--- src/rtl/panel_pkg.sv ---
// Shared constants and FSM encoding for the panel frame loader.
package panel_pkg;

  localparam int CHUNKS_PER_ROW  = 12;
  localparam int ROWS            = 16;
  localparam int BYTES_PER_CHUNK = 4;
  localparam int BYTES_PER_FRAME = CHUNKS_PER_ROW * ROWS * BYTES_PER_CHUNK;

  localparam logic [3:0] LAST_CHUNK = 4'(CHUNKS_PER_ROW - 1);
  localparam logic [3:0] LAST_ROW   = 4'(ROWS - 1);

  typedef enum logic [1:0] {
    IDLE,
    LOAD,
    DONE
  } state_e;

endpackage

--- src/rtl/panel_frame_loader_byte_packer.sv ---
// Packs accepted bytes big-endian into 32-bit words; word_valid_o is high
// for the single cycle after the 4th byte of a group is accepted.
module byte_packer (
  input  logic        clk_i,
  input  logic        rst_ni,
  input  logic        clear_i,
  input  logic        byte_valid_i,
  input  logic [7:0]  byte_data_i,
  output logic        word_valid_o,
  output logic [31:0] word_o
);

  logic [1:0]  cnt_q, cnt_d;
  logic [23:0] shift_q, shift_d;
  logic [31:0] word_q, word_d;
  logic        valid_q, valid_d;

  always_comb begin
    cnt_d   = cnt_q;
    shift_d = shift_q;
    word_d  = word_q;
    valid_d = 1'b0;
    if (clear_i) begin
      cnt_d   = 2'd0;
      shift_d = 24'd0;
    end else if (byte_valid_i) begin
      cnt_d   = cnt_q + 2'd1;
      shift_d = {shift_q[15:0], byte_data_i};
      // Stale bytes left in shift_q are fully shifted out by the next group.
      if (cnt_q == 2'd3) begin
        word_d  = {shift_q, byte_data_i};
        valid_d = 1'b1;
      end
    end
  end

  always_ff @(posedge clk_i or negedge rst_ni) begin
    if (!rst_ni) begin
      cnt_q   <= 2'd0;
      shift_q <= 24'd0;
      word_q  <= 32'd0;
      valid_q <= 1'b0;
    end else begin
      cnt_q   <= cnt_d;
      shift_q <= shift_d;
      word_q  <= word_d;
      valid_q <= valid_d;
    end
  end

  assign word_valid_o = valid_q;
  assign word_o       = word_q;

endmodule

--- src/rtl/panel_frame_loader.sv ---
// Frames a host byte stream into row-RAM chunk writes: 16 rows x 12 chunks,
// chunk index counting down from 11 so stream byte 0 lands in chunk 11 [31:24].
module panel_frame_loader
  import panel_pkg::*;
(
  input  logic        clk_i,
  input  logic        reset_n_i,
  input  logic        frame_start_i,
  input  logic [7:0]  byte_data_i,
  input  logic        byte_valid_i,
  output logic        byte_ready_o,
  output logic [31:0] chunk_data_o,
  output logic [3:0]  chunk_addr_o,
  output logic [3:0]  row_addr_o,
  output logic        chunk_write_enable_o,
  output logic        busy_o,
  output logic        frame_done_o,
  output logic        frame_abort_o
);

  state_e     state_q, state_d;
  logic [3:0] chunk_q, chunk_d;
  logic [3:0] row_q, row_d;
  logic       abort_q, abort_d;
  logic       accept;
  logic       final_write;

  // A restart request blocks acceptance so no byte straddles two frames.
  assign byte_ready_o = (state_q == LOAD) && !frame_start_i;
  assign accept       = byte_valid_i && byte_ready_o;

  byte_packer u_packer (
    .clk_i        (clk_i),
    .rst_ni       (reset_n_i),
    .clear_i      (frame_start_i),
    .byte_valid_i (accept),
    .byte_data_i  (byte_data_i),
    .word_valid_o (chunk_write_enable_o),
    .word_o       (chunk_data_o)
  );

  assign final_write = chunk_write_enable_o && (row_q == LAST_ROW) && (chunk_q == 4'd0);

  always_comb begin
    state_d = state_q;
    unique case (state_q)
      IDLE: if (frame_start_i) state_d = LOAD;
      LOAD: begin
        if (frame_start_i)    state_d = LOAD;
        else if (final_write) state_d = DONE;
      end
      DONE: state_d = frame_start_i ? LOAD : IDLE;
      default: state_d = IDLE;
    endcase
  end

  // Counters hold at row 15 / chunk 0 after the final write; only a restart reloads them.
  always_comb begin
    chunk_d = chunk_q;
    row_d   = row_q;
    abort_d = frame_start_i && (state_q == LOAD);
    if (frame_start_i) begin
      chunk_d = LAST_CHUNK;
      row_d   = 4'd0;
    end else if (chunk_write_enable_o && !final_write) begin
      if (chunk_q == 4'd0) begin
        chunk_d = LAST_CHUNK;
        row_d   = row_q + 4'd1;
      end else begin
        chunk_d = chunk_q - 4'd1;
      end
    end
  end

  always_ff @(posedge clk_i or negedge reset_n_i) begin
    if (!reset_n_i) begin
      state_q <= IDLE;
      chunk_q <= 4'd0;
      row_q   <= 4'd0;
      abort_q <= 1'b0;
    end else begin
      state_q <= state_d;
      chunk_q <= chunk_d;
      row_q   <= row_d;
      abort_q <= abort_d;
    end
  end

  assign chunk_addr_o  = chunk_q;
  assign row_addr_o    = row_q;
  assign busy_o        = (state_q == LOAD);
  assign frame_done_o  = (state_q == DONE);
  assign frame_abort_o = abort_q;

endmodule

--- config.mk ---
export PLATFORM = ihp-sg13g2
export DESIGN_NAME = panel_frame_loader
export DESIGN_NICKNAME = d
export VERILOG_FILES = /design/src/rtl/panel_pkg.sv /design/src/rtl/panel_frame_loader_byte_packer.sv /design/src/rtl/panel_frame_loader.sv
export SDC_FILE = /design/constraint.sdc
export NUM_CORES = 1
export LEC_CHECK = 0
export BUFFER_PORTS_ARGS = -buffer_cell sg13g2_buf_1
export CAP_MARGIN = 20
export CORE_MARGIN = 22
export CORE_UTILIZATION = 59
export DETAILED_ROUTE_END_ITERATION = 7
export HOLD_SLACK_MARGIN = 0.08
export MAX_ROUTING_LAYER = Metal4
export PLACE_DENSITY = 0.93
export SETUP_SLACK_MARGIN = 0.05
export SLEW_MARGIN = 20
export SYNTH_ARGS = -nofsm -noshare
export SYNTH_HDL_FRONTEND = slang
export SYNTH_SLANG_ARGS = --single-unit
--- constraint.sdc ---
create_clock -name clk_i -period 2.3 [get_ports clk_i]
set_clock_uncertainty 0.05 [all_clocks]
set_input_delay 0.46 -clock clk_i [delete_from_list [all_inputs] [get_ports clk_i]]
set_output_delay 0.46 -clock clk_i [all_outputs]
set_load 0.05 [all_outputs]
* Word level (Yosys, flattened, before mapping)
Index checks and enable logic that the tools add are counted.
** Word-level totals
- Word-level logic and storage cells :: 52
- Flip-flop bits (word level) :: 70
- Input port bits :: 12
** Operators by class
- Equality and inequality tests :: 6
- Bitwise gates (word level) :: 1
- Multiplexer cells :: 18
- Add/subtract/negate cells :: 3
- Reduce and logical (&&, ||, !) cells :: 16
** Operator list (number)
- 2-to-1 mux 24 bit :: 2
- 2-to-1 mux 4 bit :: 6
- 2-to-1 mux 2 bit :: 5
- logical AND 1 bit :: 6
- case mux 2 bit (3 select lines) :: 1
- nonzero test 2 bit :: 3
- adder 4 x 1 -> 4 bit (second input constant) :: 1
- equality test 2 bit (second input constant) :: 2
- equality test 4 bit (second input constant) :: 1
- zero test 4 bit :: 1
- 2-to-1 mux 1 bit :: 4
- AND reduction 2 bit :: 2
- subtractor 4 x 1 -> 4 bit (second input constant) :: 1
- inequality test 3 x 2 -> 1 bit (second input constant) :: 1
- AND reduction 3 bit :: 1
- adder 2 x 1 -> 2 bit (second input constant) :: 1
- equality test 2 x 1 -> 1 bit (second input constant) :: 1
- zero test 1 bit :: 2
- zero test 2 bit :: 1
- inequality test 2 bit (second input constant) :: 1
- inverter 1 bit :: 1

* Longest topological paths before layout
Gate-level depths: netlist (run 1).
- Depth after elaboration :: 7
- Mapped depth :: 7

* Cells and area by module
Synthesis (run 1) repeated with hierarchy kept, for this count alone.
** Second synthesis, totals
- Cell total of the unflattened synthesis :: 238
- Area total of the unflattened synthesis :: 5278.1 um2
** Modules (own cells, without submodules)
- byte_packer :: cells each 182, area an instance 4311.0 um2, times used 1, seq. area each 2890.3 um2
- panel_frame_loader :: cells each 56, area an instance 967.1 um2, times used 1, seq. area each 538.9 um2

* Worst setup path after synthesis (run 1)
No wires, ideal clock.
- Path kind :: input to register
- Start point :: input frame_start_i
- End point :: register u_packer.word_q[0], in the netlist u_packer.word_o[0]
- Path slack :: 0.800 ns
- Arrival time :: 1.327 ns
- Cell stages on the path :: 7
- Cell sequence :: buf_2 -> inv_2 -> and2_2 -> and4_1 -> buf_8 -> buf_16 -> mux2_1
** On the way
- Cells in the longest elaborated chain, start to end :: 4
- Elaborated cells between the ends (all ways) :: 5
- Those cells by class :: bitwise (1); reduce/logical (4)
** Ends and longest elaborated chain
- from (decl) :: RTL line panel_frame_loader.sv:8 : input logic frame_start_i,
- zero test 1 bit :: RTL line panel_frame_loader.sv:29 : assign byte_ready_o = (state_q == LOAD) && !frame_start_i;
- logical AND 1 bit :: RTL line panel_frame_loader.sv:29
- via byte_ready_o :: RTL line panel_frame_loader.sv:11 : output logic byte_ready_o,
- logical AND 1 bit :: RTL line panel_frame_loader.sv:30 : assign accept = byte_valid_i && byte_ready_o;
- AND reduction 3 bit (no source line)
- to (signal assigned) :: RTL line panel_frame_loader_byte_packer.sv:46 : word_q <= word_d;
- to (decl) :: RTL line panel_frame_loader_byte_packer.sv:15 : logic [31:0] word_q, word_d;
The timed path passes the listed nets, and every way through them passes these cells.
A chain may end at the register's enable or synchronous reset.

* Final worst setup path (run 1)
- Start point :: register state_q[0]
- End point :: register u_packer.word_q[7], in the netlist u_packer.word_o[7]
** On the way
- Cells in the longest elaborated chain, start to end :: 4
** Ends and longest elaborated chain
- from (decl) :: RTL line panel_frame_loader.sv:21 : state_e state_q, state_d;
- from (signal assigned) :: RTL line panel_frame_loader.sv:82 : state_q <= state_d;
- equality test 2 x 1 -> 1 bit :: RTL line panel_frame_loader.sv:29
- logical AND 1 bit :: RTL line panel_frame_loader.sv:29
- logical AND 1 bit :: RTL line panel_frame_loader.sv:30
- AND reduction 3 bit (no source line)
Every way passes these cells.

==> impl_summary.log, run 1 <==
INFO  metric run_status = complete, but fails checks
INFO  metric violations = fanout limit
INFO  metric leading_cell_types_by_total_area_after_synthesis = dfrbpq_1, mux2_1, nor2b_1
INFO  metric maximum_number_of_pins_on_one_net_before_global_route_repair = 17
INFO  metric drtAntennaViolNets = 0
INFO  metric count_of_boundary_i_o_pins = 57
INFO  metric cts.root.buffer_cell = buf_4
INFO  metric vias_in_the_first_global_route = around 2000
INFO  metric placement.io_buffers = 56
INFO  metric clock.fmax = between 600 and 700 MHz
INFO  metric startpoint = state_q[0]$_DFFE_PN0P_
INFO  metric fanout_violations = 1
INFO  metric antenna_found_initial = 0
INFO  metric cts_setup_buffers = 0
INFO  metric worst_slew_margin_rel = between 80% and 90%
INFO  metric vdd_ir_drop_max = between 3000 and 4000 µV
INFO  metric hold-worst-slack = between 0.2 and 0.3 ns
INFO  metric tritoncts.num_buffers = 17
INFO  metric cts.clk_slew.worst_paths = around 0.03 ns
INFO  metric rr_worst_depth = 6
INFO  metric die_h = roughly 140 µm
INFO  metric mostFrequentLayoutCell = buf_1
INFO  metric grt_setup_unrepaired = no
INFO  metric arrival = about 1.7 ns
INFO  metric cp-end-kind = register
INFO  metric finalSetupTns = 0 ns
INFO  metric tritoncts = done
INFO  metric route.detailed.wl_per_inst = roughly 28 µm
INFO  metric routed_via_density = 6.14
INFO  metric synthesis.nets = between 200 and 250
INFO  metric power.density = between 400 and 500 mW/mm²
INFO  metric final_layout_size_suffix_gt1_share = approximately 8.2%
INFO  metric number_of_standard_cells_after_synthesis = roughly 210
INFO  metric synthesis.yosys.warnings = 1
INFO  metric final_weighted_congestion_in_routability_driven_placement = between 0.6 and 0.7
INFO  metric die_width = approximately 140 µm
INFO  metric setup_viol_count_final = 0
INFO  metric grt_overflow = 0
INFO  metric first_pass_grt_wire_length = about 14000 µm
INFO  metric num_antenna_cells = 0
INFO  metric floorplan.core_area = around 0.009 mm²
INFO  metric hp-class = reg2reg
INFO  metric timing.final.max_slew_violations = 0
INFO  metric leakage = between 200 and 250 nW
INFO  metric vias = between 1500 and 2000
INFO  metric r2r-end = u_packer.word_o[7]$_DFFE_PN0P_
INFO  metric post-place-ws = roughly 0.46 ns
INFO  metric syn_area = 0.00537 mm²
INFO  metric tightest_slew = approximately 0.29 ns
INFO  metric worst-r2r-setup-slack = around 0.7 ns
INFO  metric number_of_synthesized_register_bits = 70
INFO  metric netlist-cell-type-count = 29
INFO  metric design.die.area = roughly 0.019 mm²
INFO  metric cp_max_fo = 8
INFO  metric timing.max_cap.violations = 0
INFO  metric groute.usage.overall = a little under a tenth
INFO  metric min_period = 1.58 ns
INFO  metric numClockSinks = 70
INFO  metric critPathLaunchType = register
INFO  metric report.final.hold_viol_count = 0
INFO  metric layout_worst_path_cycle_share = between 60% and 70%
INFO  metric synth_top_area_cell = dfrbpq_1
INFO  metric routed_wl = around 8700 µm
INFO  metric critical_path.endpoint = u_packer.word_o[7]$_DFFE_PN0P_
INFO  metric final_net_count = between 300 and 400
INFO  metric drc_violations_left = 0
INFO  metric cts_resized = 0
INFO  metric initial_core_util = around 60%
INFO  metric critPathRequiredTime = 2.46 ns
INFO  metric iteration_0_drc_markers = 105
INFO  metric timing.rr.start = state_q[0]$_DFFE_PN0P_
INFO  metric rows = 25
INFO  metric most-common-layout-cells = buf_1, dfrbpq_1, mux2_1
INFO  metric yosysSeqAreaShare = roughly 64%
INFO  metric detailed_place_hpwl = between 6000 and 7000 µm
INFO  metric signed_area_change_from_the_synthesized_netlist_to_the_final_layout = 15.0%
INFO  metric syn_area_per_cell = roughly 26 µm²
INFO  metric timing_worst_setup_path_type = reg2reg
INFO  metric holdBufCountCts = 0
INFO  metric detail_route.first_pass.iterations = 4
INFO  metric htree_num_levels = 4
INFO  metric yosysTopAreaCellShare = a little under two thirds
INFO  metric clk_latency = 0.32 ns
INFO  metric setup_ws = 0.716 ns
INFO  metric min_delay_path_depth = 1
INFO  metric cts.path.max_buffers = 2
INFO  metric tap-cell-count = 0
==> synthesized netlist by cell type <==
| master | count |
|---|---|
| nand2_2 | 1 |
| or2_1 | 1 |
| inv_2 | 1 |
| nor4_2 | 1 |
| nor2_1 | 6 |
| buf_8 | 1 |
| nor2b_2 | 1 |
| nand4_1 | 4 |
| buf_16 | 3 |
| mux2_1 | 55 |
| and3_1 | 1 |
| nor3_1 | 1 |
| nand2_1 | 3 |
| o21ai_1 | 5 |
| and2_1 | 2 |
| and2_2 | 1 |
| and4_1 | 1 |
| mux2_2 | 3 |
| xor2_1 | 2 |
| buf_2 | 1 |
| nand2b_1 | 1 |
| buf_1 | 3 |
| inv_1 | 3 |
| nor2b_1 | 29 |
| nor4_1 | 1 |
| nand3_1 | 1 |
| a21oi_1 | 5 |
| dfrbpq_1 | 70 |
| buf_4 | 2 |
==> metrics by stage <==
stage	total power [W]	cell area, µm²	instances	utilization (%)
floorplan	0.00184	5370	209	-
CTS	0.00275	6180	306	68.8
finish	0.00274	6180	306	68.8
detailed placement	0.00190	5730	279	63.8
global placement	0.00189	5730	279	63.8
global route	0.00281	6180	306	68.8
==> final cells by class <==
cell class,instances,area [µm²]
multi-input cells,125,1700
clock buffers,17,392
fillers,376,2800
clock inverters,10,54.4
repair buffers,80,581
inverters,4,23.6
flip-flops and latches,70,3430
==> routing by layer <==
metal | up-vias | track usage, % | wire length [µm]
Metal1 | 966 | - | -
Metal2 | 871 | 18.2 | 4970
Metal3 | 42 | 8.97 | 3450
Metal4 | 0 | 0.194 | 285
Metal5 | - | - | 0
==> critical path, stage by stage (launching register included) <==
cell	delay [ns]
dfrbpq_1	0.20
nor2b_2	0.16
and2_2	0.15
and4_1	0.28
buf_1	0.19
buf_1	0.23
mux2_1	0.20
==> cell families (layout without fill, tap and decap cells) <==
logic type	count (synthesis)	count (layout)	synth area share [%]
flops	70	70	63.9
mux	58	58	19.7
simple gates	55	55	9.70
buf+inv	14	111	4.53
compound gates	10	10	1.69
xor+xnor	2	2	0.541
==> how the worst min path moves through the flow <==
| stage | end | start |
|---|---|---|
| 2_1_floorplan | u_packer.word_o[24]$_DFFE_PN0P_ | u_packer.shift_q[16]$_DFFE_PN0P_ |
| 3_3_place_gp | row_addr_o[3]$_DFFE_PN0P_ | row_addr_o[3]$_DFFE_PN0P_ |
| 3_5_place_dp | u_packer.word_o[25]$_DFFE_PN0P_ | u_packer.shift_q[17]$_DFFE_PN0P_ |
| 4_1_cts | u_packer.word_o[26]$_DFFE_PN0P_ | u_packer.shift_q[18]$_DFFE_PN0P_ |
| 5_1_grt | u_packer.shift_q[2]$_DFFE_PN0P_ | byte_data_i[2] |
| 6_report | u_packer.word_o[26]$_DFFE_PN0P_ | u_packer.shift_q[18]$_DFFE_PN0P_ |
==> sequential cells by signal, indices dropped and copies added (netlist names) <==
name,cells
u_packer.word_o,32
u_packer.shift_q,24
u_packer.word_valid_o,1
row_addr_o,4
frame_abort_o,1
u_packer.cnt_q,2
chunk_addr_o,4
state_q,2
==> report_power, final <==
group / switching (W) / internal, W
clock network: 0.000322 / 0.000536
registers: 0.0000208 / 0.00170
logic: 0.0000978 / 0.0000574
total: 0.000440 / 0.00230
Note: power is estimated with default switching activity, not from simulation.
==> run 2, diff against run 1 <==
Settings changed: ABC_AREA set to 1, CORE_UTILIZATION 59 to 54, PLACE_DENSITY 0.93 to 0.87.
Clock period 2.3 ns to 1.53 ns, I/O delays scaled along.
==> run 2 against run 1 <==
Effect of this change:
- the flow still finishes with violations (fanout limit)
- clock-buffer cell count is the same
- synthesized cell count is 32% higher
- critical endpoint is now byte_ready_o
- power grew 72%
- synthesized area shrank 3.8%
- largest cell class unchanged
- first-iteration DRC count is 22% higher
- design area is 0.26% lower
- cell count is 24% higher
- via count increased by 14%
- sequential power grew 62%
- critical path type is now reg2out
==> impl_summary.log, run 2 <==
INFO  metric portion_of_total_power_attributed_to_combinational_logic = 13.0% (+7.3 points)
INFO  metric leakage = 229 nW (+4.6%)
INFO  metric run_status = complete, but fails checks
INFO  metric iteration_0_drc_markers = 128 (+22%)
INFO  metric syn_area_per_cell = 18.8 µm² (-27%)
INFO  metric finalSetupTns = 0 ns (unchanged)
INFO  metric synth.cells.most_frequent = dfrbpq_1, nand2_1, inv_1
INFO  metric htree_num_levels = 4 (unchanged)
INFO  metric vias_in_the_first_global_route = 2203 (+12%)
INFO  metric clk_latency = 0.32 ns (about the same)
INFO  metric vias = 2149 (+14%)
INFO  metric crit_path_max_incr_delay = 0.24 ns (-0.04 ns)
INFO  metric numClockSinks = 70 (unchanged)
INFO  metric tap-cell-count = 0 (unchanged)
INFO  metric metal3_wirelength = 3830 µm (+11%)
INFO  metric drt-metal2-wl = 4980 µm (+0.26%)
INFO  metric cp_max_fo = 4 (-4)
INFO  metric groute.usage.overall = 9.08% (-0.015 points)
INFO  metric tightest_slew = 0.240 ns (-0.0453 ns)
INFO  metric timing.max_cap.violations = 0 (unchanged)
INFO  metric num_antenna_cells = 0 (unchanged)
INFO  metric synthFlopType = dfrbpq_1
INFO  metric yosysTopAreaCellShare = 66.4% (+2.5 points)
INFO  metric initial_core_util = 56.1% (-3.7 points)
INFO  metric detail_route.first_pass.iterations = 4 (unchanged)
INFO  metric cell_internal_power = 0.00368 W (+60%)
INFO  metric placed_cell_area = 0.00571 mm² (-0.35%)
INFO  metric fillerInstances = 423 (+13%)
INFO  metric final_layout_size_suffix_gt1_share = 6.84% (-1.3 points)
INFO  metric netlist-cell-type-count = 23 (-21%)
INFO  metric switching_power = 0.00104 W (+140%)
INFO  metric critPathLaunchType = register
INFO  metric floorplan.core_area = 0.00921 mm² (+2.5%)
INFO  metric leading_cell_types_by_total_area_after_synthesis = dfrbpq_1, nand2_1, a21oi_1
INFO  metric most-common-layout-cells = buf_1, dfrbpq_1, inv_1
INFO  metric cts.path.max_buffers = 2 (unchanged)
INFO  metric tritoncts.num_buffers = 17 (unchanged)
INFO  metric cts_resized = 0 (unchanged)
INFO  metric fanout_violations = 1 (unchanged)
INFO  metric cts.clk_slew.worst_paths = 0.03 ns (about the same)
INFO  metric rows = 25 (unchanged)
INFO  metric cts_setup_buffers = 0 (unchanged)
INFO  metric cts.root.buffer_cell = buf_4
INFO  metric route.detailed.wl_per_inst = 24.0 µm (-15%)
INFO  metric mostFrequentLayoutCell = buf_1
INFO  metric final_weighted_congestion_in_routability_driven_placement = 0.632 (+0.88%)
INFO  metric power.density = 766 mW/mm² (+73%)
INFO  metric synthesis.yosys.warnings = 1 (unchanged)
INFO  metric die_h = 142 µm (+1.7%)
INFO  metric synth_most_common_cell = dfrbpq_1
INFO  metric count_of_boundary_i_o_pins = 57 (unchanged)
INFO  metric worst_slew_margin_rel = 90.4% (+1.8 points)
INFO  metric hp-class = in2reg
INFO  metric drc_violations_left = 0 (unchanged)
INFO  metric numPlacedInstances = 353 (+27%)
INFO  metric violations = fanout limit
INFO  metric placement.io_buffers = 56 (unchanged)
INFO  metric vdd_ir_drop_max = 5800 µV (+47%)
INFO  metric grt_overflow = 0 (unchanged)
INFO  metric die_width = 142 µm (+1.7%)
INFO  metric timing_worst_setup_path_type = reg2out
INFO  metric tritoncts = done
INFO  metric power.share.switching = 22.0% (+5.9 points)
INFO  metric holdBufCountCts = 0 (unchanged)
INFO  metric grt_setup_unrepaired = no
INFO  metric postLayoutCellArea = 0.00616 mm² (-0.26%)
INFO  metric layout_worst_path_cycle_share = about 87%
INFO  metric cp-end-kind = primary output
INFO  metric worst_path_cell_with_the_longest_stage_delay = buf_1
INFO  metric number_of_standard_cells_after_synthesis = 275 (+32%)
INFO  metric detailed_place_hpwl = 7060 µm (+8.5%)
INFO  metric yosysSeqAreaShare = 66.4% (+2.5 points)
INFO  metric routed_wl = 9130 µm (+5.0%)
INFO  metric share_clk_of_total_power = 27.4% (-3.9 points)
INFO  metric power.share.sequential = 59.6% (-3.4 points)
INFO  metric signed_area_change_from_the_synthesized_netlist_to_the_final_layout = 19.2%
INFO  metric first_pass_grt_wire_length = 14200 µm (+4.9%)
INFO  metric final_net_count = 384 (+24%)
INFO  metric synth_top_area_cell = dfrbpq_1
INFO  metric antenna_found_initial = 0 (unchanged)
INFO  metric arrival = 0.97 ns (-0.77 ns)
INFO  metric syn_area = 0.00517 mm² (-3.8%)
INFO  metric min_period = 1.33 ns
INFO  metric timing.final.max_slew_violations = 0 (unchanged)
INFO  metric maximum_number_of_pins_on_one_net_before_global_route_repair = 17 (unchanged)
INFO  metric clock.fmax = between 700 and 800 MHz
INFO  metric largest_register_ff_count = 32 (unchanged)
INFO  metric drtAntennaViolNets = 0 (unchanged)
INFO  metric hold-worst-slack = 0.107 ns (-0.155 ns)
INFO  metric setup_viol_count_final = 0 (unchanged)
INFO  metric number_of_synthesized_register_bits = 70 (unchanged)
INFO  metric routed_via_density = 5.66 (-7.9%)
INFO  metric cp_cell_sequence = inv_1, nor3_2, buf_1
INFO  metric critPathRequiredTime = 1.17 ns (-1.29 ns)
INFO  metric finish.cell_count_without_fillers = 380 (+24%)
INFO  metric synthesis.nets = 287 (+30%)
INFO  metric metal4_wirelength = 319 µm (+12%)
INFO  metric design.die.area = 0.0201 mm² (+3.5%)
INFO  metric report.final.hold_viol_count = 0 (unchanged)
==> run 2: changes by cell type after synthesis, moves of 3 or more <==
cell,change
mux2_2,-3
o21ai_1,+21
nor2_1,+23
inv_1,+34
nand2_1,+40
buf_16,-3
nand3_1,+3
mux2_1,-47
a21oi_1,+24
nor2b_1,-26
==> run 2: layout make-up <==
cell class              count  area, µm²  share of cell area (%)
repair buffers             88        660                    10.7
flip-flops and latches     70       3430                    55.7
multi-input cells         158       1420                    23.1
clock inverters            10       54.4                   0.883
inverters                  37        201                    3.27
clock buffers              17        392                    6.36
==> run 2: logic make-up (layout without fill, tap and decap cells) <==
family          count (synthesis)  count (layout)  synth area share [%]
simple gates                   90              90                  13.7
xor+xnor                        3               3                 0.843
mux                             8               8                  2.81
buf+inv                        47             152                  6.14
compound gates                 57              57                  10.1
flops                          70              70                  66.4
==> run 2: worst paths after layout <==
check / start / to / slack [ns] / cells after the start
worst max-delay path: state_q[0]$_DFFE_PN0P_ / byte_ready_o / 0.20 / 3
worst min-delay path: byte_data_i[5] / u_packer.word_o[5]$_DFFE_PN0P_ / 0.11 / 3
worst max register to register: state_q[0]$_DFFE_PN0P_ / u_packer.word_o[3]$_DFFE_PN0P_ / 0.29 / 8
worst min register to register: u_packer.cnt_q[1]$_DFFE_PN0P_ / u_packer.cnt_q[1]$_DFFE_PN0P_ / 0.24 / 2
max in group asynchronous: reset_n_i / u_packer.word_o[12]$_DFFE_PN0P_ / 0.76 / 3
min in group asynchronous: reset_n_i / u_packer.word_o[1]$_DFFE_PN0P_ / 0.20 / 1
==> run 2: per-layer routing <==
metal | share of wire (%) | track usage (%) | up-vias
Metal3 | 42 | 9.65 | 56
Metal1 | - | - | 1145
Metal4 | 3.5 | 0.259 | 0
Metal2 | 55 | 17.1 | 948
Metal5 | 0 | - | -
==> run 2: worst max-delay path, delay by kind of cell (launching register included) <==
family | cells | cell delay (ns)
buf+inv | 2 | 0.32
flops | 1 | 0.21
simple gates | 1 | 0.12
==> run 2: metrics by stage <==
step           power [W]  setup slack, ns  utilization (%)
6_report         0.00472            0.204             66.9
2_1_floorplan    0.00325            0.132                -
3_5_place_dp     0.00346            0.111             62.0
3_3_place_gp     0.00343            0.215             62.0
4_1_cts          0.00475            0.180             66.9
5_1_grt          0.00487            0.124             66.9
==> run 2: power groups by stage <==
| stage | registers [W] | clock network, W | logic [W] |
|---|---|---|---|
| 6_report | 0.00281 | 0.00129 | 0.000613 |
| 3_5_place_dp | 0.00283 | 0 | 0.000622 |
| 2_1_floorplan | 0.00313 | 0 | 0.000127 |
| 5_1_grt | 0.00283 | 0.00139 | 0.000659 |
| 4_1_cts | 0.00281 | 0.00131 | 0.000625 |
| 3_3_place_gp | 0.00283 | 0 | 0.000603 |
